This run uses the IHP SG13G2 PDK with a modified .lib file. The gates' delay, capacitance and power values were changed, so the results differ from those of the original IHP SG13G2. The other PDK files (.lef, .gds, wire RC) are unchanged.

File: src/rtl/clock_divider_bank_if.sv
// Divisor configuration bus for clock_divider_bank: one write strobe carrying
// a channel index and a new half-period value.
interface clock_divider_bank_if #(
    parameter int CNT_W = 32
) ();
    logic             cfg_valid;
    logic [2:0]       cfg_ch;
    logic [CNT_W-1:0] cfg_half;

    modport master (
        output cfg_valid,
        output cfg_ch,
        output cfg_half
    );

    modport slave (
        input cfg_valid,
        input cfg_ch,
        input cfg_half
    );
endinterface

File: src/rtl/clock_divider_bank.sv
// Bank of NUM_CH independent programmable clock dividers with registered
// divided clocks, tick strobes and boundary-aligned divisor updates.
module clock_divider_bank #(
    parameter int               NUM_CH     = 2,
    parameter int               CNT_W      = 32,
    parameter logic [CNT_W-1:0] RESET_HALF = 50
) (
    input  logic                clock,
    input  logic                reset,
    input  logic [NUM_CH-1:0]   en,
    clock_divider_bank_if.slave cfg,
    output logic [NUM_CH-1:0]   div_clk,
    output logic [NUM_CH-1:0]   tick,
    output logic [NUM_CH-1:0]   tick_rise,
    output logic [NUM_CH-1:0]   pending
);

    for (genvar g = 0; g < NUM_CH; g++) begin : g_ch
        logic [CNT_W-1:0] cnt;
        logic [CNT_W-1:0] hp;
        logic [CNT_W-1:0] nxt;
        logic             pend_r;
        logic             div_r;
        logic             tick_r;
        logic             rise_r;
        logic             wr;
        logic             tc;

        // cfg_ch is compared at full width, so indices >= NUM_CH never match
        assign wr = cfg.cfg_valid && (cfg.cfg_ch == 3'(g));
        assign tc = en[g] && (cnt == hp);

        always_ff @(posedge clock) begin
            if (reset) begin
                cnt    <= '0;
                hp     <= RESET_HALF;
                nxt    <= '0;
                pend_r <= 1'b0;
                div_r  <= 1'b0;
                tick_r <= 1'b0;
                rise_r <= 1'b0;
            end else if (!en[g]) begin
                cnt    <= '0;
                div_r  <= 1'b0;
                tick_r <= 1'b0;
                rise_r <= 1'b0;
                // stopped: writes land directly, and a parked divisor is committed
                if (wr) begin
                    hp     <= cfg.cfg_half;
                    pend_r <= 1'b0;
                end else if (pend_r) begin
                    hp     <= nxt;
                    pend_r <= 1'b0;
                end
            end else if (tc) begin
                cnt    <= '0;
                div_r  <= ~div_r;
                tick_r <= 1'b1;
                rise_r <= ~div_r;
                // boundary: a same-cycle write overrides any parked value
                if (wr) begin
                    hp     <= cfg.cfg_half;
                    pend_r <= 1'b0;
                end else if (pend_r) begin
                    hp     <= nxt;
                    pend_r <= 1'b0;
                end
            end else begin
                cnt    <= cnt + 1'b1;
                tick_r <= 1'b0;
                rise_r <= 1'b0;
                if (wr) begin
                    nxt    <= cfg.cfg_half;
                    pend_r <= 1'b1;
                end
            end
        end

        assign div_clk[g]   = div_r;
        assign tick[g]      = tick_r;
        assign tick_rise[g] = rise_r;
        assign pending[g]   = pend_r;
    end

endmodule

File: src/flat_wrapper.sv
// flat-port wrapper written by rule: the top's interface ports become plain ports
module clock_divider_bank_flat 
#(
    parameter int               NUM_CH     = 2,
    parameter int               CNT_W      = 32,
    parameter logic [CNT_W-1:0] RESET_HALF = 50
)
  (clock, reset, en, div_clk, tick, tick_rise, pending, cfg_cfg_valid, cfg_cfg_ch, cfg_cfg_half);
  clock_divider_bank_if #(.CNT_W(CNT_W)) cfg_i ();
  input  logic clock;
  input  logic reset;
  input  logic [NUM_CH-1:0] en;
  output logic [NUM_CH-1:0] div_clk;
  output logic [NUM_CH-1:0] tick;
  output logic [NUM_CH-1:0] tick_rise;
  output logic [NUM_CH-1:0] pending;
  input wire logic [$bits(cfg_i.cfg_valid)-1:0] cfg_cfg_valid;
  input wire logic [$bits(cfg_i.cfg_ch)-1:0] cfg_cfg_ch;
  input wire logic [$bits(cfg_i.cfg_half)-1:0] cfg_cfg_half;
  assign cfg_i.cfg_valid = cfg_cfg_valid;
  assign cfg_i.cfg_ch = cfg_cfg_ch;
  assign cfg_i.cfg_half = cfg_cfg_half;
  clock_divider_bank #(.NUM_CH(NUM_CH), .CNT_W(CNT_W), .RESET_HALF(RESET_HALF)) u_core (.clock(clock), .reset(reset), .en(en), .cfg(cfg_i), .div_clk(div_clk), .tick(tick), .tick_rise(tick_rise), .pending(pending));
endmodule
File: config.mk
export PLATFORM = ihp-sg13g2
export DESIGN_NAME = clock_divider_bank_flat
export DESIGN_NICKNAME = d
export VERILOG_FILES = /design/src/rtl/clock_divider_bank_if.sv /design/src/rtl/clock_divider_bank.sv /design/src/flat_wrapper.sv
export SDC_FILE = /design/constraint.sdc
export NUM_CORES = 1
export LEC_CHECK = 0
export BUFFER_PORTS_ARGS = -buffer_cell sg13g2_buf_1
export CAP_MARGIN = 20
export CORE_UTILIZATION = 35
export CTS_CLUSTER_SIZE = 7
export DETAILED_ROUTE_END_ITERATION = 7
export HOLD_SLACK_MARGIN = 0.15
export LIB_FILES = /design/modified/sg13g2_stdcell_typ_1p20V_25C.lib
export SYNTH_ARGS = -nofsm -noshare
export SYNTH_HDL_FRONTEND = slang
export SYNTH_SLANG_ARGS = --single-unit
File: constraint.sdc
create_clock -name clock -period 2.15 [get_ports clock]
set_clock_uncertainty 0.2 [all_clocks]
set_input_delay 0.1075 -clock clock [delete_from_list [all_inputs] [get_ports clock]]
set_output_delay 0.1075 -clock clock [all_outputs]
set_load 0.02 [all_outputs]
File: ihp-sg13g2_excerpts/config.mk
# From ihp-sg13g2/config.mk (excerpt)
# The design's config.mk overrides what is set with ?=.
export DONT_USE_CELLS += \
sg13g2_lgcp_1 \
sg13g2_sighold \
sg13g2_slgcp_1 \
sg13g2_dfrbp_2
export MIN_ROUTING_LAYER    ?= Metal2
export MAX_ROUTING_LAYER    ?= Metal5
File: ihp-sg13g2_excerpts/tech.lef
# From ihp-sg13g2/lef/sg13g2_tech.lef (excerpt)
LAYER Metal2
  TYPE ROUTING ;
  DIRECTION VERTICAL ;
  PITCH 0.48 ;
  WIDTH 0.20 ;
END Metal2
LAYER Metal3
  TYPE ROUTING ;
  DIRECTION HORIZONTAL ;
  PITCH 0.42 ;
  WIDTH 0.20 ;
END Metal3
LAYER Metal4
  TYPE ROUTING ;
  DIRECTION VERTICAL ;
  PITCH 0.48 ;
  WIDTH 0.20 ;
END Metal4
LAYER Metal5
  TYPE ROUTING ;
  DIRECTION HORIZONTAL ;
  PITCH 0.42 ;
  WIDTH 0.20 ;
END Metal5
# From ihp-sg13g2/lef/sg13g2_stdcell.lef (excerpt)
SITE CoreSite
  CLASS CORE ;
  SIZE 0.48 BY 3.78 ;
END CoreSite
File: ihp-sg13g2_excerpts/setRC.tcl
# From ihp-sg13g2/setRC.tcl (excerpt)
# Resistance in kohm and capacitance in pF, per um of wire. Final timing uses extracted values instead.
set_layer_rc -layer Metal2 -resistance 2.53519E-03 -capacitance 1.69121E-04
set_layer_rc -layer Metal3 -resistance 1.54329E-03 -capacitance 1.82832E-04
set_layer_rc -layer Metal4 -resistance 6.31424E-04 -capacitance 1.66454E-04
set_layer_rc -layer Metal5 -resistance 6.84051E-04 -capacitance 8.57431E-05
set_wire_rc -signal -resistance 2.07259E-03 -capacitance 1.73072E-04
set_wire_rc -clock -resistance 2.48603E-03 -capacitance 1.44812E-04
File: ihp-sg13g2_excerpts/modified/cells.lib
/* modified .lib: these are not the original PDK's values */
/* Excerpt of the modified library that the flow read. It holds, for a selection of cell families,
   the type with the most instances after synthesis of run 1. Some cells of the worst setup path
   after synthesis of run 1 are included. Delay tables are given for some arcs of that path, cut to
   the rows and columns near its slews and loads. Where several tables fit an arc's edges, the
   slowest sets its delay; tables that set no delay on this path are left out. The other tables are
   samples, cut to their first index points. Other cells, attributes and tables are omitted. */
/* /design/modified/sg13g2_stdcell_typ_1p20V_25C.lib (modified) */
library (sg13g2_stdcell_typ_1p20V_25C) {
  delay_model : table_lookup;
  capacitive_load_unit (1,pf);
  leakage_power_unit : "1pW";
  time_unit : "1ns";
  voltage_unit : "1V";
  input_threshold_pct_fall : 50;
  input_threshold_pct_rise : 50;
  nom_voltage : 1.2;
  output_threshold_pct_fall : 50;
  output_threshold_pct_rise : 50;
  slew_lower_threshold_pct_fall : 20;
  slew_lower_threshold_pct_rise : 20;
  slew_upper_threshold_pct_fall : 80;
  slew_upper_threshold_pct_rise : 80;
  power_lut_template (POWER_7x7ds1) {
    variable_1 : input_transition_time;
    variable_2 : total_output_net_capacitance;
  }
  lu_table_template (TIMING_DELAY_7x7ds1) {
    variable_1 : input_net_transition;
    variable_2 : total_output_net_capacitance;
  }
  power_lut_template (passive_POWER_7x1ds1) {
    variable_1 : input_transition_time;
  }
  cell (sg13g2_a21oi_1) {
    area : 9.072;
    cell_leakage_power : 59.528;
    pin (Y) {
      direction : "output";
      function : "!((A1*A2)+B1)";
      timing () {
        related_pin : "A1";
        timing_sense : negative_unate;
        timing_type : combinational;
        cell_rise (TIMING_DELAY_7x7ds1) {
          index_1 ("0.0186, 0.0966, 0.174");
          index_2 ("0.001, 0.0234, 0.039");
          values ( \
            "0.0309607, 0.117944, 0.177366", \
            "0.0479475, 0.139367, 0.199069", \
            "0.0572462, 0.157378, 0.21784" \
          );
        }
      }
    }
    pin (A1) {
      direction : "input";
      capacitance : 0.00313448;
    }
    pin (A2) {
      direction : "input";
      capacitance : 0.00317147;
    }
    pin (B1) {
      direction : "input";
      capacitance : 0.00299342;
    }
  }
  cell (sg13g2_and2_1) {
    area : 9.072;
    cell_leakage_power : 57.7962;
    pin (X) {
      direction : "output";
      function : "(A*B)";
    }
    pin (A) {
      direction : "input";
      capacitance : 0.00340703;
    }
    pin (B) {
      direction : "input";
      capacitance : 0.0033984;
    }
  }
  cell (sg13g2_and3_1) {
    area : 12.7008;
    pin (X) {
      direction : "output";
      function : "(A*B*C)";
      timing () {
        related_pin : "C";
        timing_sense : positive_unate;
        timing_type : combinational;
        cell_rise (TIMING_DELAY_7x7ds1) {
          index_1 ("0.174, 0.3294, 0.6408");
          index_2 ("0.001, 0.0234");
          values ( \
            "0.114584, 0.172686", \
            "0.13836, 0.198703", \
            "0.172636, 0.23769" \
          );
        }
      }
    }
    pin (A) {
      direction : "input";
      capacitance : 0.00339786;
    }
    pin (B) {
      direction : "input";
      capacitance : 0.00336931;
    }
    pin (C) {
      direction : "input";
      capacitance : 0.00338012;
    }
  }
  cell (sg13g2_buf_1) {
    area : 7.2576;
    cell_leakage_power : 68.3965;
    pin (X) {
      direction : "output";
      function : "A";
    }
    pin (A) {
      direction : "input";
      capacitance : 0.00262553;
    }
  }
  cell (sg13g2_buf_8) {
    area : 23.5872;
    pin (X) {
      direction : "output";
      function : "A";
      timing () {
        related_pin : "A";
        timing_sense : positive_unate;
        timing_type : combinational;
        cell_rise (TIMING_DELAY_7x7ds1) {
          index_1 ("0.0186, 0.0966, 0.174");
          index_2 ("0.001, 0.1872, 0.312");
          values ( \
            "0.0514008, 0.118414, 0.158772", \
            "0.0861842, 0.154279, 0.1945", \
            "0.108814, 0.178716, 0.21885" \
          );
        }
      }
    }
    pin (A) {
      direction : "input";
      capacitance : 0.0099363;
    }
  }
  cell (sg13g2_dfrbpq_1) {
    area : 48.9888;
    cell_leakage_power : 357.361;
    pin (Q) {
      direction : "output";
      function : "IQ";
      timing () {
        related_pin : "CLK";
        timing_sense : non_unate;
        timing_type : rising_edge;
        cell_rise (TIMING_DELAY_7x7ds1) {
          index_1 ("0.0186, 0.0966");
          index_2 ("0.001, 0.0234");
          values ( \
            "0.14537, 0.206047", \
            "0.180311, 0.241523" \
          );
        }
      }
    }
    pin (CLK) {
      direction : "input";
      capacitance : 0.00407143;
      internal_power () {
        rise_power (passive_POWER_7x1ds1) {
          index_1 ("0.0186, 0.0966");
          values ( \
            "0.0170121, 0.0164172" \
          );
        }
      }
    }
    pin (D) {
      direction : "input";
      capacitance : 0.00208684;
    }
    pin (RESET_B) {
      direction : "input";
      capacitance : 0.00747739;
    }
    ff (IQ,IQN) {
      clear : "RESET_B'";
      clocked_on : "CLK";
      next_state : "D";
    }
  }
  cell (sg13g2_inv_1) {
    area : 5.4432;
    cell_leakage_power : 26.4613;
    pin (Y) {
      direction : "output";
      function : "!(A)";
      timing () {
        related_pin : "A";
        timing_sense : negative_unate;
        timing_type : combinational;
        cell_rise (TIMING_DELAY_7x7ds1) {
          index_1 ("0.0186, 0.0966, 0.174");
          index_2 ("0.001, 0.0234, 0.039");
          values ( \
            "0.0197421, 0.081501, 0.123012", \
            "0.0382401, 0.122284, 0.165448", \
            "0.0474809, 0.154589, 0.202788" \
          );
        }
      }
    }
    pin (A) {
      direction : "input";
      capacitance : 0.00412913;
    }
  }
  cell (sg13g2_mux2_1) {
    area : 18.144;
    cell_leakage_power : 142.877;
    pin (X) {
      direction : "output";
      function : "(!S*A0)+(S*A1)";
      timing () {
        related_pin : "A0";
        timing_sense : positive_unate;
        timing_type : combinational;
        cell_rise (TIMING_DELAY_7x7ds1) {
          index_1 ("0.0186, 0.0966, 0.174");
          index_2 ("0.001, 0.0234, 0.039");
          values ( \
            "0.049768, 0.0942547, 0.122218", \
            "0.0721395, 0.116836, 0.14486", \
            "0.0873632, 0.132622, 0.160736" \
          );
        }
      }
      internal_power () {
        related_pin : "S";
        rise_power (POWER_7x7ds1) {
          index_1 ("0.0186, 0.0966, 0.174");
          index_2 ("0.001, 0.0234, 0.039");
          values ( \
            "0.0148859, 0.0155101, 0.0155552", \
            "0.0147361, 0.0153286, 0.0154244", \
            "0.0146849, 0.0151614, 0.0152624" \
          );
        }
      }
    }
    pin (A0) {
      direction : "input";
      capacitance : 0.00342008;
    }
    pin (A1) {
      direction : "input";
      capacitance : 0.00354807;
    }
    pin (S) {
      direction : "input";
      capacitance : 0.00621188;
    }
  }
  cell (sg13g2_nand2_1) {
    area : 7.2576;
    cell_leakage_power : 28.436;
    pin (Y) {
      direction : "output";
      function : "!(A*B)";
    }
    pin (A) {
      direction : "input";
      capacitance : 0.00308795;
    }
    pin (B) {
      direction : "input";
      capacitance : 0.00318659;
    }
  }
  cell (sg13g2_nand4_1) {
    area : 10.8864;
    pin (Y) {
      direction : "output";
      function : "!(A*B*C*D)";
      timing () {
        related_pin : "B";
        timing_sense : negative_unate;
        timing_type : combinational;
        cell_fall (TIMING_DELAY_7x7ds1) {
          index_1 ("0.0186, 0.0966");
          index_2 ("0.001, 0.0234, 0.039");
          values ( \
            "0.0826189, 0.28907, 0.430977", \
            "0.112641, 0.326221, 0.468824" \
          );
        }
      }
    }
    pin (A) {
      direction : "input";
      capacitance : 0.003072;
    }
    pin (B) {
      direction : "input";
      capacitance : 0.00322106;
    }
    pin (C) {
      direction : "input";
      capacitance : 0.0032411;
    }
    pin (D) {
      direction : "input";
      capacitance : 0.00320929;
    }
  }
  cell (sg13g2_nor2b_1) {
    area : 9.072;
    cell_leakage_power : 59.9187;
    pin (Y) {
      direction : "output";
      function : "!(A+!B_N)";
      internal_power () {
        related_pin : "B_N";
        rise_power (POWER_7x7ds1) {
          index_1 ("0.0186, 0.0966, 0.174");
          index_2 ("0.001, 0.0234, 0.039");
          values ( \
            "0.00580657, 0.00602916, 0.00601326", \
            "0.00567398, 0.00595889, 0.00608357", \
            "0.0056296, 0.00589129, 0.00590037" \
          );
        }
      }
    }
    pin (A) {
      direction : "input";
      capacitance : 0.0032743;
    }
    pin (B_N) {
      direction : "input";
      capacitance : 0.00253784;
    }
  }
  cell (sg13g2_nor4_2) {
    area : 21.7728;
    pin (Y) {
      direction : "output";
      function : "!(A+B+C+D)";
      timing () {
        related_pin : "C";
        timing_sense : negative_unate;
        timing_type : combinational;
        cell_rise (TIMING_DELAY_7x7ds1) {
          index_1 ("0.0186, 0.0966");
          index_2 ("0.001, 0.0468");
          values ( \
            "0.0942343, 0.377501", \
            "0.11862, 0.404408" \
          );
        }
      }
    }
    pin (A) {
      direction : "input";
      capacitance : 0.00644995;
    }
    pin (B) {
      direction : "input";
      capacitance : 0.00640322;
    }
    pin (C) {
      direction : "input";
      capacitance : 0.00635271;
    }
    pin (D) {
      direction : "input";
      capacitance : 0.00619805;
    }
  }
  cell (sg13g2_o21ai_1) {
    area : 9.072;
    cell_leakage_power : 63.32;
    pin (Y) {
      direction : "output";
      function : "!((A1+A2)*B1)";
      timing () {
        related_pin : "A1";
        timing_sense : negative_unate;
        timing_type : combinational;
        cell_rise (TIMING_DELAY_7x7ds1) {
          index_1 ("0.0186, 0.0966, 0.174");
          index_2 ("0.001, 0.0234, 0.039");
          values ( \
            "0.0648363, 0.216918, 0.321054", \
            "0.0924879, 0.248351, 0.352762", \
            "0.110467, 0.275252, 0.380045" \
          );
        }
      }
    }
    pin (A1) {
      direction : "input";
      capacitance : 0.00431558;
    }
    pin (A2) {
      direction : "input";
      capacitance : 0.00427597;
    }
    pin (B1) {
      direction : "input";
      capacitance : 0.00410833;
    }
  }
  cell (sg13g2_or2_1) {
    area : 9.072;
    cell_leakage_power : 43.6601;
    pin (X) {
      direction : "output";
      function : "(A+B)";
      timing () {
        related_pin : "A";
        timing_sense : positive_unate;
        timing_type : combinational;
        cell_rise (TIMING_DELAY_7x7ds1) {
          index_1 ("0.0186, 0.0966, 0.174");
          index_2 ("0.001, 0.0234");
          values ( \
            "0.05073, 0.110107", \
            "0.0841774, 0.144025", \
            "0.105747, 0.166378" \
          );
        }
      }
    }
    pin (A) {
      direction : "input";
      capacitance : 0.00293781;
    }
    pin (B) {
      direction : "input";
      capacitance : 0.00273357;
    }
  }
  cell (sg13g2_tiehi) {
    area : 7.2576;
    cell_leakage_power : 26.7104;
    pin (L_HI) {
      direction : "output";
      function : "1";
    }
  }
  cell (sg13g2_xnor2_1) {
    area : 14.5152;
    cell_leakage_power : 72.0638;
    pin (Y) {
      direction : "output";
      function : "!(A^B)";
    }
    pin (A) {
      direction : "input";
      capacitance : 0.00865756;
    }
    pin (B) {
      direction : "input";
      capacitance : 0.007836;
    }
  }
  cell (sg13g2_xor2_1) {
    area : 14.5152;
    pin (X) {
      direction : "output";
      function : "(A^B)";
      timing () {
        related_pin : "B";
        timing_sense : positive_unate;
        timing_type : combinational;
        when : "!A";
        cell_fall (TIMING_DELAY_7x7ds1) {
          index_1 ("0.0186, 0.0966, 0.174");
          index_2 ("0.001, 0.0234");
          values ( \
            "0.0817741, 0.143295", \
            "0.1133, 0.176279", \
            "0.134767, 0.199332" \
          );
        }
      }
    }
    pin (A) {
      direction : "input";
      capacitance : 0.00884772;
    }
    pin (B) {
      direction : "input";
      capacitance : 0.00790884;
    }
  }
}
(results with the modified .lib)
# Word level (Yosys, flattened, before mapping)
# Index checks and enable logic that the tools add are counted.
# Widths: inputs -> output; s select.
dict set report totals {
  ff_bits 200
  in_bits 40
  out_inout_bits 8
  word_cells 50
}
dict set report classes {
  add_sub_neg 2
  n_eq_ne 5
  mux 10
  bitwise_logic 6
  reduce_logical 13
}
# op n
set ops {}
lappend ops {{$mux 32} 8}
lappend ops {{$add 32x1->32 const B} 2}
lappend ops {{$eq 32x32->1} 2}
lappend ops {{$reduce_or 3->1} 4}
lappend ops {{$not 1->1} 6}
lappend ops {{$reduce_and 3->1} 2}
lappend ops {{$logic_and 1x1->1} 4}
lappend ops {{$ne 2x1->1 const B} 2}
lappend ops {{$reduce_or 2->1} 2}
lappend ops {{$eq 3x1->1 const B} 1}
lappend ops {{$logic_not 3->1} 1}
lappend ops {{$mux 1} 2}

# Depth between registers and ports, before layout
# Gate-level depths: netlist of run 1.
dict set report depth {
  depth_word 5
  depth_mapped 10
  depth_no_buf 6
}

# Worst setup path after synthesis of run 1
# OpenSTA, ideal clock, no wires.
dict set report synth_path {
  kind {register to register}
  from {reg u_core.g_ch[0].cnt[1]}
  to {reg u_core.g_ch[0].cnt[26]}
  setup_ns 0.114
  arrival_ns 1.294
  required_ns 1.836
  path_slack_ns 0.543
  path_stages_with_launch 10
  path_buffers 3
  synth_period_minus_slack_ns 1.607
  cell_sequence {dfrbpq_1 -> buf_8 -> nand4_1 -> buf_4 -> nor4_2 -> and3_1 -> buf_8 -> nand4_1 -> xor2_1 -> nor2_2}
}
dict set report synth_between {
  elab_chain_len 3
  word_cells_on_any_way 4
  classes_between {add/sub (1); eq/ne (1); reduce/logical (2)}
}
# element line
set synth_lines {}
lappend synth_lines {{start: declaration} clock_divider_bank.sv:19} ;# logic [CNT_W-1:0] cnt;
lappend synth_lines {{start signal: assignment} clock_divider_bank.sv:69} ;# cnt <= cnt + 1'b1;
lappend synth_lines {{parallel branches: the longest is 3 deep, another holds $add 32x1->32} -}
# Several ways; the timed one is not identified.
# A chain may end at the register's enable or synchronous reset.

# Final worst setup path of run 1
dict set report layout_path {
  from {reg u_core.g_ch[0].cnt[17]}
  to {reg u_core.g_ch[0].nxt[21]}
}
dict set report layout_between {
  elab_chain_len 4
}
# element line
set layout_lines {}
lappend layout_lines {{$eq 32x32->1} clock_divider_bank.sv:31} ;# assign tc = en[g] && (cnt == hp);
lappend layout_lines {{$logic_and 1x1->1} clock_divider_bank.sv:31}
lappend layout_lines {{$not 1->1 (no line)} -}
lappend layout_lines {{$reduce_and 3->1 (no line)} -}
lappend layout_lines {{end signal: assignment} clock_divider_bank.sv:73} ;# nxt <= cfg.cfg_half;
lappend layout_lines {{end: declaration} clock_divider_bank.sv:21} ;# logic [CNT_W-1:0] nxt;
# No other way between the ends.

# The excerpt's cells in the synthesized netlist of run 1
# cell n area_um2
set synth_cells_by_type {}
lappend synth_cells_by_type {dfrbpq_1 200 9797.8}
lappend synth_cells_by_type {nor2b_1 155 1406.2}
lappend synth_cells_by_type {mux2_1 134 2431.3}
lappend synth_cells_by_type {nand2_1 110 798.3}
lappend synth_cells_by_type {xnor2_1 88 1277.3}
lappend synth_cells_by_type {a21oi_1 63 571.5}
lappend synth_cells_by_type {buf_1 51 370.1}
lappend synth_cells_by_type {xor2_1 34 493.5}
lappend synth_cells_by_type {nand4_1 26 283.0}
lappend synth_cells_by_type {buf_8 16 377.4}
lappend synth_cells_by_type {inv_1 14 76.2}
lappend synth_cells_by_type {or2_1 13 117.9}
lappend synth_cells_by_type {o21ai_1 6 54.4}
lappend synth_cells_by_type {nor4_2 5 108.9}
lappend synth_cells_by_type {and2_1 5 45.4}
lappend synth_cells_by_type {and3_1 3 38.1}
lappend synth_cells_by_type {tiehi 1 7.3}
lappend synth_cells_by_type {{types not in the excerpt (15)} 185 1692.8}
lappend synth_cells_by_type {{all cells} 1109 19947.5}

# Worst setup path after synthesis of run 1, arc by arc
# OpenSTA, ideal clock, no wires.
dict set report synth_path_start {
  kind {register to register}
  launch_clk_at_ns 0.0000
}
# cell arc edge_in_out in_slew_ns fanout load_cap_pF arc_delay_ns
set synth_path_arcs {}
lappend synth_path_arcs {dfrbpq_1 CLK->Q rise->rise 0.0000 1 0.0101 0.1616}
lappend synth_path_arcs {buf_8 A->X rise->rise 0.0484 5 0.0257 0.0737}
lappend synth_path_arcs {nand4_1 B->Y rise->fall 0.0254 1 0.0041 0.1140}
lappend synth_path_arcs {buf_4 A->X fall->fall 0.1021 6 0.0300 0.1123}
lappend synth_path_arcs {nor4_2 C->Y fall->rise 0.0367 6 0.0250 0.2488}
lappend synth_path_arcs {and3_1 C->X rise->rise 0.2768 1 0.0101 0.1545}
lappend synth_path_arcs {buf_8 A->X rise->rise 0.0470 6 0.0245 0.0726}
lappend synth_path_arcs {nand4_1 D->Y rise->fall 0.0248 1 0.0078 0.1612}
lappend synth_path_arcs {xor2_1 B->X fall->fall 0.1499 1 0.0061 0.1427}
lappend synth_path_arcs {nor2_2 B->Y fall->rise 0.0784 1 0.0021 0.0521}
dict set report synth_path_end {
  arrival_ns 1.2936
  required_ns 1.8364
  path_slack_ns 0.5429
}

(results with the modified .lib)
==> results.tsv, run 1 <==
stage	metric	value	unit
synth	yosysWarningCount	1	
synth	synth-seq-cells	200	
timing	rsz0062_at_grt	false	
final_layout	final_core_util	0.456	
worst_hold_path	min_path_type	reg2reg	
die	rows	62	
pwr	power_density	504	nW/um2
detailed_routing	drtIter0Drc	409	
pwr	cellLeakagePower	992	nW
cts	clockBufferDepth	3	
critical_path	critical_path.startpoint_type	flip-flop	
die	boundaryPins	48	
cts	insertion_delay	370	ps
detailed_routing	wl_metal3	16.2	mm
cts	cts_tree	done	
die	start_util	0.358	
critical_path	cp_max_fo	7	
critical_path	required	2200	ps
status	violations	max-fanout violations	
detailed_routing	dr_wl_metal4	634	um
timing	worst_slew_pin_slew	364	ps
synth	ys.flop_type	dfrbpq_1	
grt	grt_pass1_wl	58.4	mm
pwr	vdd_drop_max	5.26	mV
die	core_area	55800	um2
die	dieArea	74900	um2
final_layout	area_growth	27.5	%
grt	grt_pass1_vias	8739	
final_layout	n_fill_cell	3240	
detailed_routing	wirelength	37.4	mm
detailed_routing	vias	8208	
place	dp_hpwl	27.4	mm
synth	seq_area_frac_synth	0.491	
timing	period_share	0.925	
critical_path	crit_path_end_kind	flip-flop	
place	io_buffer_count	47	
cts	cts.htree.levels	5	
synth	synthCells	1109	
synth	ys_types	32	
status	status	complete, but fails checks	
grt	use_metal3	0.104	
critical_path	worstPathArrival	2040	ps
grt	metal2_usage	0.164	
timing	setup_viol	0	
detailed_routing	drc_errors	0	
place	dp.cells	1358	
detailed_routing	firstDrtPassIters	4	
grt	grt_start_max_net_pins	17	
synth	synth_top_area_cell	dfrbpq_1	
final_layout	nets	1591	
synth	syn_area_per_cell	18.0	um2
die	die_h	274	um
final_layout	final_cells	1557	
timing	layout_min_cycle_time	1990	ps
grt	grtUsagemetal4	0.000794	
synth	syn_area	19900	um2
timing	drv_fanout	1	
timing	slew_headroom	0.855	
timing	setup_tns	0	ps
detailed_routing	post_drt_wl_per_cell	24.0	um
critical_path	path_class	reg2reg	
cts	cts_sinks	200	
grt	grt_overflow	0	
synth	synthTopCellsByArea	dfrbpq_1 49%, mux2_1 12%, nor2b_1 7.0%	
cts	root_buffer	buf_8	
timing	slew_violations	0	
grt	busiest_layer	Metal2	
die	chipWidth	274	um
grt	antenna_found_initial	0	
synth	synth_top_area_frac	0.491	
detailed_routing	postRouteAntennaNets	0	
cts	clk_pin_slew_worst_paths	30	ps
detailed_routing	viasPerCell	5.27	
final_layout	antenna_cells	0	
die	n_tap_cell	0	
timing	hold_viol_final	0	
detailed_routing	wl_metal2	20.5	mm
timing	max_freq	503	MHz
final_layout	drive_above_1_share	0.0591	
flow_run	max_cap_viol_count	0	
place	place_congestion	0.512	
cts	cts_made_buffers	49	
grt	grt_use_total	0.0658	
==> synthesized netlist by cell type, drive strengths merged, types with 5 or more instances <==
master	count
a21oi	63
and2	5
buf	95
dfrbpq	200
inv	14
mux2	134
nand2	110
nand2b	33
nand3	21
nand4	26
nor2	76
nor2b	155
nor3	11
nor4	8
o21ai	6
or2	13
or3	6
xnor2	88
xor2	34
==> critical path: stages (launching register included) <==
cell,delay (ps)
dfrbpq_1,240
xnor2_1,130
nand4_1,190
nor4_2,220
nand4_1,280
nand3_1,160
buf_1,100
buf_4,80
buf_2,140
mux2_1,120
==> report_power, final <==
part	switching (W)	total [W]	internal, W
logic	0.000220	0.000486	0.000266
clock network	0.00142	0.00455	0.00313
registers	0.0000128	0.00779	0.00778
total	0.00165	0.0128	0.0112
==> flip-flops by register name, indices dropped and copies added (netlist names) <==
| signal | count |
|---|---|
| u_core.g_ch.cnt | 64 |
| u_core.g_ch.hp | 64 |
| u_core.g_ch.nxt | 64 |
| u_core.g_ch.div_r | 2 |
| u_core.g_ch.pend_r | 2 |
| u_core.g_ch.rise_r | 2 |
| u_core.g_ch.tick_r | 2 |
==> per-stage QoR <==
step	total power [W]	hold WS [ps]	cell area [um2]	setup slack (ps)
after floorplan	0.00813	28.8	21400	543
after global placement	0.00822	87.0	21500	129
after detailed placement	0.00822	96.6	21500	25.4
after CTS	0.0129	150	25300	4.51
after global routing	0.0131	159	25400	12.0
final	0.0128	145	25400	162
==> what timing repair did <==
item,4_1_cts,5_1_grt
endpoints found under the setup margin,0,68
hold buffers,135,1
setup buffers,0,6
hold endpoints to repair,165,1
gates resized for setup,0,2
==> final timing paths <==
check                          from                endpoint  slack [ps]  depth (start not counted)
max          u_core.g_ch[0].cnt[17]  u_core.g_ch[0].nxt[21]         160                          9
max reg2reg  u_core.g_ch[0].cnt[17]  u_core.g_ch[0].nxt[21]         160                          9
min reg2reg  u_core.g_ch[1].nxt[18]  u_core.g_ch[1].nxt[18]         140                          2
min          u_core.g_ch[1].nxt[18]  u_core.g_ch[1].nxt[18]         140                          2
==> placed cells by master, fill, tap and decap left out, types with 4 or more instances in the layout <==
master | netlist | layout
buf_1 | 51 | 128
or2_1 | 13 | 13
or3_1 | 5 | 5
xnor2_1 | 88 | 88
nand2b_1 | 32 | 32
mux2_1 | 134 | 134
nor2b_1 | 155 | 155
xor2_1 | 34 | 34
tiehi | 1 | 200
a21oi_1 | 63 | 63
dfrbpq_1 | 200 | 199
dlygate4sd3_1 | 0 | 136
nor2_1 | 74 | 74
and2_1 | 5 | 5
inv_1 | 14 | 14
and4_1 | 4 | 4
nor4_2 | 5 | 6
nor3_1 | 10 | 10
buf_4 | 13 | 10
o21ai_1 | 6 | 6
buf_16 | 0 | 16
nand2_1 | 110 | 110
buf_8 | 16 | 40
nand4_1 | 26 | 26
buf_2 | 15 | 14
nand3_1 | 21 | 21
==> kinds of logic after synthesis <==
logic type,count (synthesis),synth area share
flip-flops,200,0.491
AO/OA/AOI/OAI,71,0.0327
multiplexers,134,0.122
buffers and inverters,109,0.0576
AND/OR/NAND/NOR,472,0.208
other,1,0.000364
XOR/XNOR,122,0.0888
==> final cells by class <==
cell class,count,area [um2],share of cell area
Multi-Input combinational cell,799,9000,0.354
Sequential cell,200,9800,0.385
Tie cell,200,1450,0.0571
Timing Repair Buffer,287,3470,0.137
Inverter,14,76.2,0.00300
Clock buffer,57,1620,0.0637
==> per-layer routing <==
layer	share of wire	vias to the layer above
Metal4	0.017	0
Metal1	-	4482
Metal3	0.43	107
Metal5	0	-
Metal2	0.55	3619
Note: power is estimated with default switching activity, not from simulation.
==> inputs of run 2 (changes only) <==
--- a/config.mk
+++ b/config.mk
@@ -12,6 +12,7 @@
 export DETAILED_ROUTE_END_ITERATION = 7
 export HOLD_SLACK_MARGIN = 0.15
 export LIB_FILES = /design/modified/sg13g2_stdcell_typ_1p20V_25C.lib
+export PLACE_DENSITY_LB_ADDON = 0.08
 export SYNTH_ARGS = -nofsm -noshare
 export SYNTH_HDL_FRONTEND = slang
 export SYNTH_SLANG_ARGS = --single-unit
(results with the modified .lib)
==> results.tsv, run 2 (synthesis results as in run 1) <==
stage	metric	value	unit
status	status	complete, but fails checks	
status	violations	max-fanout violations	
pwr	report.power.total	0.0128	W
critical_path	r2r-start	u_core.g_ch[1].cnt[0]	
grt	grt_start_max_net_pins	17	
timing	hold_viol_final	0	
grt	grt_overflow	0	
critical_path	cp_slowest_cell	dfrbpq_1	
cts	cts_tree	done	
cts	root_buffer	buf_8	
critical_path	reg2reg_slack	200	ps
grt	antenna_found_initial	0	
timing	worst_slew_pin_slew	433	ps
timing	period_share	0.908	
timing	whs	144	ps
place	dp_hpwl	29.1	mm
critical_path	critical_path.startpoint_type	flip-flop	
detailed_routing	wl_metal2	20.1	mm
detailed_routing	viasPerCell	5.14	
die	rows	62	
place	place_congestion	0.502	
detailed_routing	wl_metal3	18.2	mm
critical_path	reg2regPathDepth	8	
final_layout	final_core_util	0.451	
critical_path	required	2200	ps
worst_hold_path	worstHoldStart	u_core.g_ch[0].nxt[26]	
timing	max_freq	512	MHz
die	die_h	274	um
detailed_routing	vias	7957	
detailed_routing	wirelength	38.7	mm
final_layout	nets	1581	
grt	grt_pass1_vias	8749	
detailed_routing	post_drt_wl_per_cell	25.0	um
worst_hold_path	min_path_type	reg2reg	
grt	grt_use_total	0.0686	
final_layout	n_fill_cell	3348	
critical_path	cp_max_fo	8	
cts	clockBufferDepth	3	
timing	slew_headroom	0.827	
critical_path	crit_path_end_kind	flip-flop	
critical_path	worstPathArrival	2010	ps
critical_path	crit_chain	xnor2_1 > nand4_1 > nor4_1 > nand3_1 > buf_1 > a21o_1 > buf_1 > mux2_1	
critical_path	worst_path_most_repeated_cell	buf_1	
timing	setup_viol	0	
worst_hold_path	holdPathEnd	u_core.g_ch[0].nxt[26]	
die	boundaryPins	48	
final_layout	final_cells	1547	
cts	cts_made_buffers	49	
cts	insertion_delay	370	ps
timing	slew_violations	0	
cts	cts.htree.levels	5	
critical_path	crit_path_start	u_core.g_ch[1].cnt[0]	
critical_path	crit_family	simple AND/OR/NAND/NOR gates	
timing	rsz0062_at_grt	true	
grt	grt_pass1_wl	59.6	mm
critical_path	crit_buf_inv	2	
worst_hold_path	hold_depth	2	
final_layout	antenna_cells	0	
critical_path	path_class	reg2reg	
detailed_routing	dr_wl_metal4	301	um
die	n_tap_cell	0	
place	io_buffer_count	47	
detailed_routing	drc_errors	0	
detailed_routing	postRouteAntennaNets	0	
detailed_routing	firstDrtPassIters	4	
place	dp.cells	1364	
flow_run	max_cap_viol_count	0	
cts	postCtsSetupBuffers	0	
critical_path	max_stage_delay	240	ps
pwr	vdd_drop_max	17.0	mV
final_layout	drive_above_1_share	0.0556	
die	dieArea	74900	um2
final_layout	area_growth	26.1	%
timing	layout_min_cycle_time	1950	ps
pwr	power_density	509	nW/um2
cts	clk_pin_slew_worst_paths	30	ps
final_layout	mostFrequentLayoutCells	200 x dfrbpq_1, 200 x tiehi, 155 x nor2b_1, 134 x mux2_1, 133 x buf_1	
die	chipWidth	274	um
critical_path	worstReg2RegEnd	u_core.g_ch[1].hp[12]	
pwr	cellLeakagePower	986	nW
timing	drv_fanout	1	
final_layout	reg_top3	u_core.g_ch.cnt: 64 flops, u_core.g_ch.hp: 64 flops, u_core.g_ch.nxt: 64 flops	
die	core_area	55800	um2
timing	setup_tns	0	ps
detailed_routing	drtIter0Drc	306	
cts	cts_sinks	200	
die	start_util	0.358	
run 2: cell types whose count changed in the layout (fill, tap and decap cells not counted):
cell,delta
nand2b_2,+1
buf_8,-6
dfrbpq_1,+1
buf_2,+1
dlygate4sd3_1,-10
nor4_1,+1
nor4_2,-1
nand2b_1,-1
dfrbpq_2,-1
buf_1,+5
run 2: repair_timing:
item / in CTS / in global routing
gates resized for setup: 0 / 3
hold buffers: 126 / 0
endpoints found under the hold margin: 170 / 0
setup endpoints to repair: 0 / 34
run 2: metrics by stage:
stage                     setup slack, ps  instance area (um2)
after floorplan                       543                21400
after global placement                204                21500
after detailed placement              191                21500
after CTS                             177                25100
after global routing                -21.7                25200
final                                 198                25200
run 2: cell type report:
type / instances / area [um2] / area share
tie cells: 200 / 1450 / 0.0577
repair buffers: 277 / 3210 / 0.128
inverters: 14 / 76.2 / 0.00303
multi-input cells: 799 / 9000 / 0.358
flip-flops and latches: 200 / 9800 / 0.389
clock buffers: 57 / 1620 / 0.0644
run 2: worst max path at each step:
stage / to / depth (start not counted) / slack, ps
2_1_floorplan: u_core.g_ch[0].cnt[26] / 9 / 540
3_3_place_gp: u_core.g_ch[1].hp[7] / 8 / 200
3_5_place_dp: u_core.g_ch[1].hp[7] / 8 / 190
4_1_cts: u_core.g_ch[1].hp[31] / 8 / 180
5_1_grt: u_core.g_ch[1].hp[6] / 8 / -20
6_report: u_core.g_ch[1].hp[12] / 8 / 200
run 2: layer usage:
metal | GRT usage | vias up | part of all wire
Metal5 | 0 | - | 0
Metal4 | 0.00102 | 0 | 0.0078
Metal3 | 0.118 | 49 | 0.47
Metal2 | 0.159 | 3449 | 0.52
Metal1 | - | 4459 | -
run 2: report_power, final:
group	switching, W	internal [W]
combinational	0.000216	0.000249
clock	0.00142	0.00313
sequential	0.0000125	0.00778
run 2: worst register-to-register path, delay by kind of cell, from the launching register on:
kind                   cells  stage delay, ps
AND/OR/NAND/NOR            3             560
buffers and inverters      2             360
flip-flops                 1             240
AO/OA/AOI/OAI              1             180
XOR/XNOR                   1             170
multiplexers               1             110
==> inputs of run 3 (changes only) <==
--- a/config.mk
+++ b/config.mk
@@ -5,11 +5,13 @@
 export SDC_FILE = /design/constraint.sdc
 export NUM_CORES = 1
 export LEC_CHECK = 0
+export ABC_AREA = 1
 export BUFFER_PORTS_ARGS = -buffer_cell sg13g2_buf_1
 export CAP_MARGIN = 20
-export CORE_UTILIZATION = 35
+export CORE_UTILIZATION = 61
 export CTS_CLUSTER_SIZE = 7
 export DETAILED_ROUTE_END_ITERATION = 7
+export GPL_ROUTABILITY_DRIVEN = 1
 export HOLD_SLACK_MARGIN = 0.15
 export LIB_FILES = /design/modified/sg13g2_stdcell_typ_1p20V_25C.lib
 export PLACE_DENSITY_LB_ADDON = 0.08
(results with the modified .lib)
==> results.tsv, run 3 <==
stage	metric	value	unit
status	status	complete, but fails checks	
status	violations	max-fanout violations, negative setup slack	
critical_path	path_class	reg2reg	
grt	grt_start_max_net_pins	17	
synth	synth_top_area_frac	0.515	
die	rows	46	
pwr	cellLeakagePower	262	nW
detailed_routing	dr_wl_metal4	9.95	mm
grt	grt_pass1_wl	81.6	mm
cts	cts_sinks	200	
timing	period_share	1.21	
final_layout	reg_top3	u_core.g_ch.cnt: 64 flops, u_core.g_ch.hp: 64 flops, u_core.g_ch.nxt: 64 flops	
timing	drv_fanout	1	
critical_path	critical_path.startpoint_type	flip-flop	
grt	grt_use_total	0.158	
die	core_area	30600	um2
die	n_tap_cell	0	
timing	rsz0062_at_grt	true	
final_layout	area_growth	45.8	%
final_layout	n_fill_cell	766	
grt	antenna_found_initial	0	
cts	insertion_delay	370	ps
final_layout	antenna_cells	0	
synth	ys.flop_type	dfrbpq_1	
synth	syn_area	19000	um2
die	die_h	212	um
final_layout	mostFrequentLayoutCells	294 x nor2_1, 223 x dlygate4sd3_1, 201 x buf_1, 200 x tiehi, 188 x dfrbpq_1	
detailed_routing	post_drt_wl_per_cell	31.1	um
synth	synthTopCellsByArea	dfrbpq_1 51%, nor2_1 12%, a21oi_1 8.5%	
synth	synthCells	1321	
detailed_routing	drtIter0Drc	1614	
synth	syn_area_per_cell	14.4	um2
pwr	report.power.total	0.0131	W
synth	yosysWarningCount	1	
critical_path	cp_max_fo	4	
flow_run	max_cap_viol_count	0	
critical_path	cp_slowest_cell	nand3_1	
detailed_routing	postRouteAntennaNets	0	
die	dieArea	44800	um2
timing	max_freq	383	MHz
die	boundaryPins	48	
final_layout	nets	2018	
die	chipWidth	212	um
place	io_buffer_count	47	
place	dp_hpwl	30.6	mm
critical_path	crit_path_end_kind	flip-flop	
die	start_util	0.622	
timing	setup_viol	61	
cts	clockBufferDepth	3	
final_layout	final_common_cell	nor2_1	
detailed_routing	firstDrtPassIters	6	
detailed_routing	wl_metal2	27.5	mm
detailed_routing	vias	13000	
grt	grt_overflow	0	
detailed_routing	drc_errors	0	
grt	busiest_layer	Metal2	
cts	root_buffer	buf_8	
place	dpl_cell_area	21600	um2
grt	grt_pass1_vias	11800	
critical_path	max_stage_delay	200	ps
grt	use_metal3	0.230	
critical_path	required	2220	ps
cts	cts_tree	done	
detailed_routing	wirelength	61.7	mm
timing	slew_violations	0	
cts	clk_pin_slew_worst_paths	30	ps
critical_path	worstPathArrival	2680	ps
detailed_routing	viasPerCell	6.52	
pwr	power_density	473	nW/um2
synth	seq_area_frac_synth	0.515	
critical_path	crit_chain	and3_1 > and4_2 > nand3_1 > buf_2 > nor3_2 > nand3_1 > nor3_2 > nand3_1 > nor3_2 > nand3_1 > nor3_2 > nand3_1 > buf_2 > nor3_2 > buf_2 > nor2_2 > inv_1 > a21oi_1	
synth	synth.top_cells.by_count	326 x nor2_1, 200 x dfrbpq_1, 179 x a21oi_1	
place	place_congestion	0.502	
timing	fin_ws	-459	ps
final_layout	final_cell_area	27800	um2
worst_hold_path	min_path_type	reg2reg	
cts	cts.htree.levels	5	
grt	metal2_usage	0.389	
synth	synth_top_area_cell	dfrbpq_1	
synth	synth-seq-cells	200	
final_layout	drive_above_1_share	0.108	
synth	yosysMostFrequentCell	nor2_1	
timing	layout_min_cycle_time	2610	ps
detailed_routing	wl_metal3	24.0	mm
timing	slew_headroom	0.907	
cts	cts_made_buffers	49	
timing	hold_viol_final	0	
pwr	vdd_drop_max	8.63	mV
grt	grtUsagemetal4	0.0326	
synth	ys_types	29	
timing	worst_slew_pin_slew	232	ps
run 3: cell count changes in the layout (fill, tap and decap cells not counted), moves of 80 or more:
| cell | before | now |
|---|---|---|
| nor2_1 | 74 | 294 |
| mux2_1 | 134 | 0 |
| inv_1 | 14 | 135 |
| a21oi_1 | 63 | 177 |
| nor3_1 | 10 | 117 |
| dlygate4sd3_1 | 126 | 223 |
| nor2b_1 | 155 | 66 |
| xnor2_1 | 88 | 8 |
run 3: repair_timing:
action / 4_1_cts / 5_1_grt
resized for setup: 21 / 115
pin swaps: 9 / 24
hold endpoints to repair: 154 / 1
hold buffers: 222 / 1
setup buffers: 32 / 51
setup endpoints to repair: 28 / 195
run 3: path summary, 6_finish.rpt:
check,start,endpoint,slack [ps],cells past startpoint
hold / removal,u_core.g_ch[1].cnt[15],u_core.g_ch[1].cnt[15],150,2
setup reg to reg,u_core.g_ch[1].cnt[2],u_core.g_ch[1].cnt[30],-460,18
hold reg to reg,u_core.g_ch[1].cnt[15],u_core.g_ch[1].cnt[15],150,2
setup / recovery,u_core.g_ch[1].cnt[2],u_core.g_ch[1].cnt[30],-460,18
run 3: cell type report:
class                   instances  area, um2  share of cell area
clock buffers                  58       1630              0.0586
inverters                     154        891              0.0321
multi-input cells             894       8150               0.294
flip-flops and latches        200       9820               0.354
tie cells                     200       1450              0.0523
repair buffers                479       5810               0.209
run 3: logic make-up after synthesis:
group,after synthesis,share of synthesized area
compound gates,215,0.107
xor+xnor,26,0.0198
buf+inv,226,0.0723
flops,200,0.515
other cells,1,0.000381
simple gates,653,0.286
run 3: through the flow:
step | setup WS (ps) | setup TNS [ps] | cells | utilization | hold WS (ps)
after floorplan | -550 | -6510 | 1520 | - | 31.0
after global placement | -154 | -1050 | 1659 | 0.705 | 71.5
after detailed placement | -266 | -2160 | 1659 | 0.705 | 71.0
after CTS | -269 | -2570 | 1971 | 0.887 | 151
after global routing | -589 | -20210 | 1985 | 0.906 | 138
final | -459 | -7400 | 1985 | 0.906 | 148
run 3: critical path: cells and delay by family, from the launching register on:
kind	cells	cell delay, ps
flops	1	170
buf+inv	4	380
simple gates	13	1730
compound gates	1	40
run 3: metal layers:
metal / vias up / share of wire
Metal1: 5601 / -
Metal2: 6049 / 0.45
Metal3: 1278 / 0.39
Metal4: 22 / 0.16
Metal5: - / 0.0027
run 3: power breakdown:
group          switching, W  internal [W]
Clock               0.00151       0.00314
Combinational      0.000336      0.000316
Sequential        0.0000190       0.00782
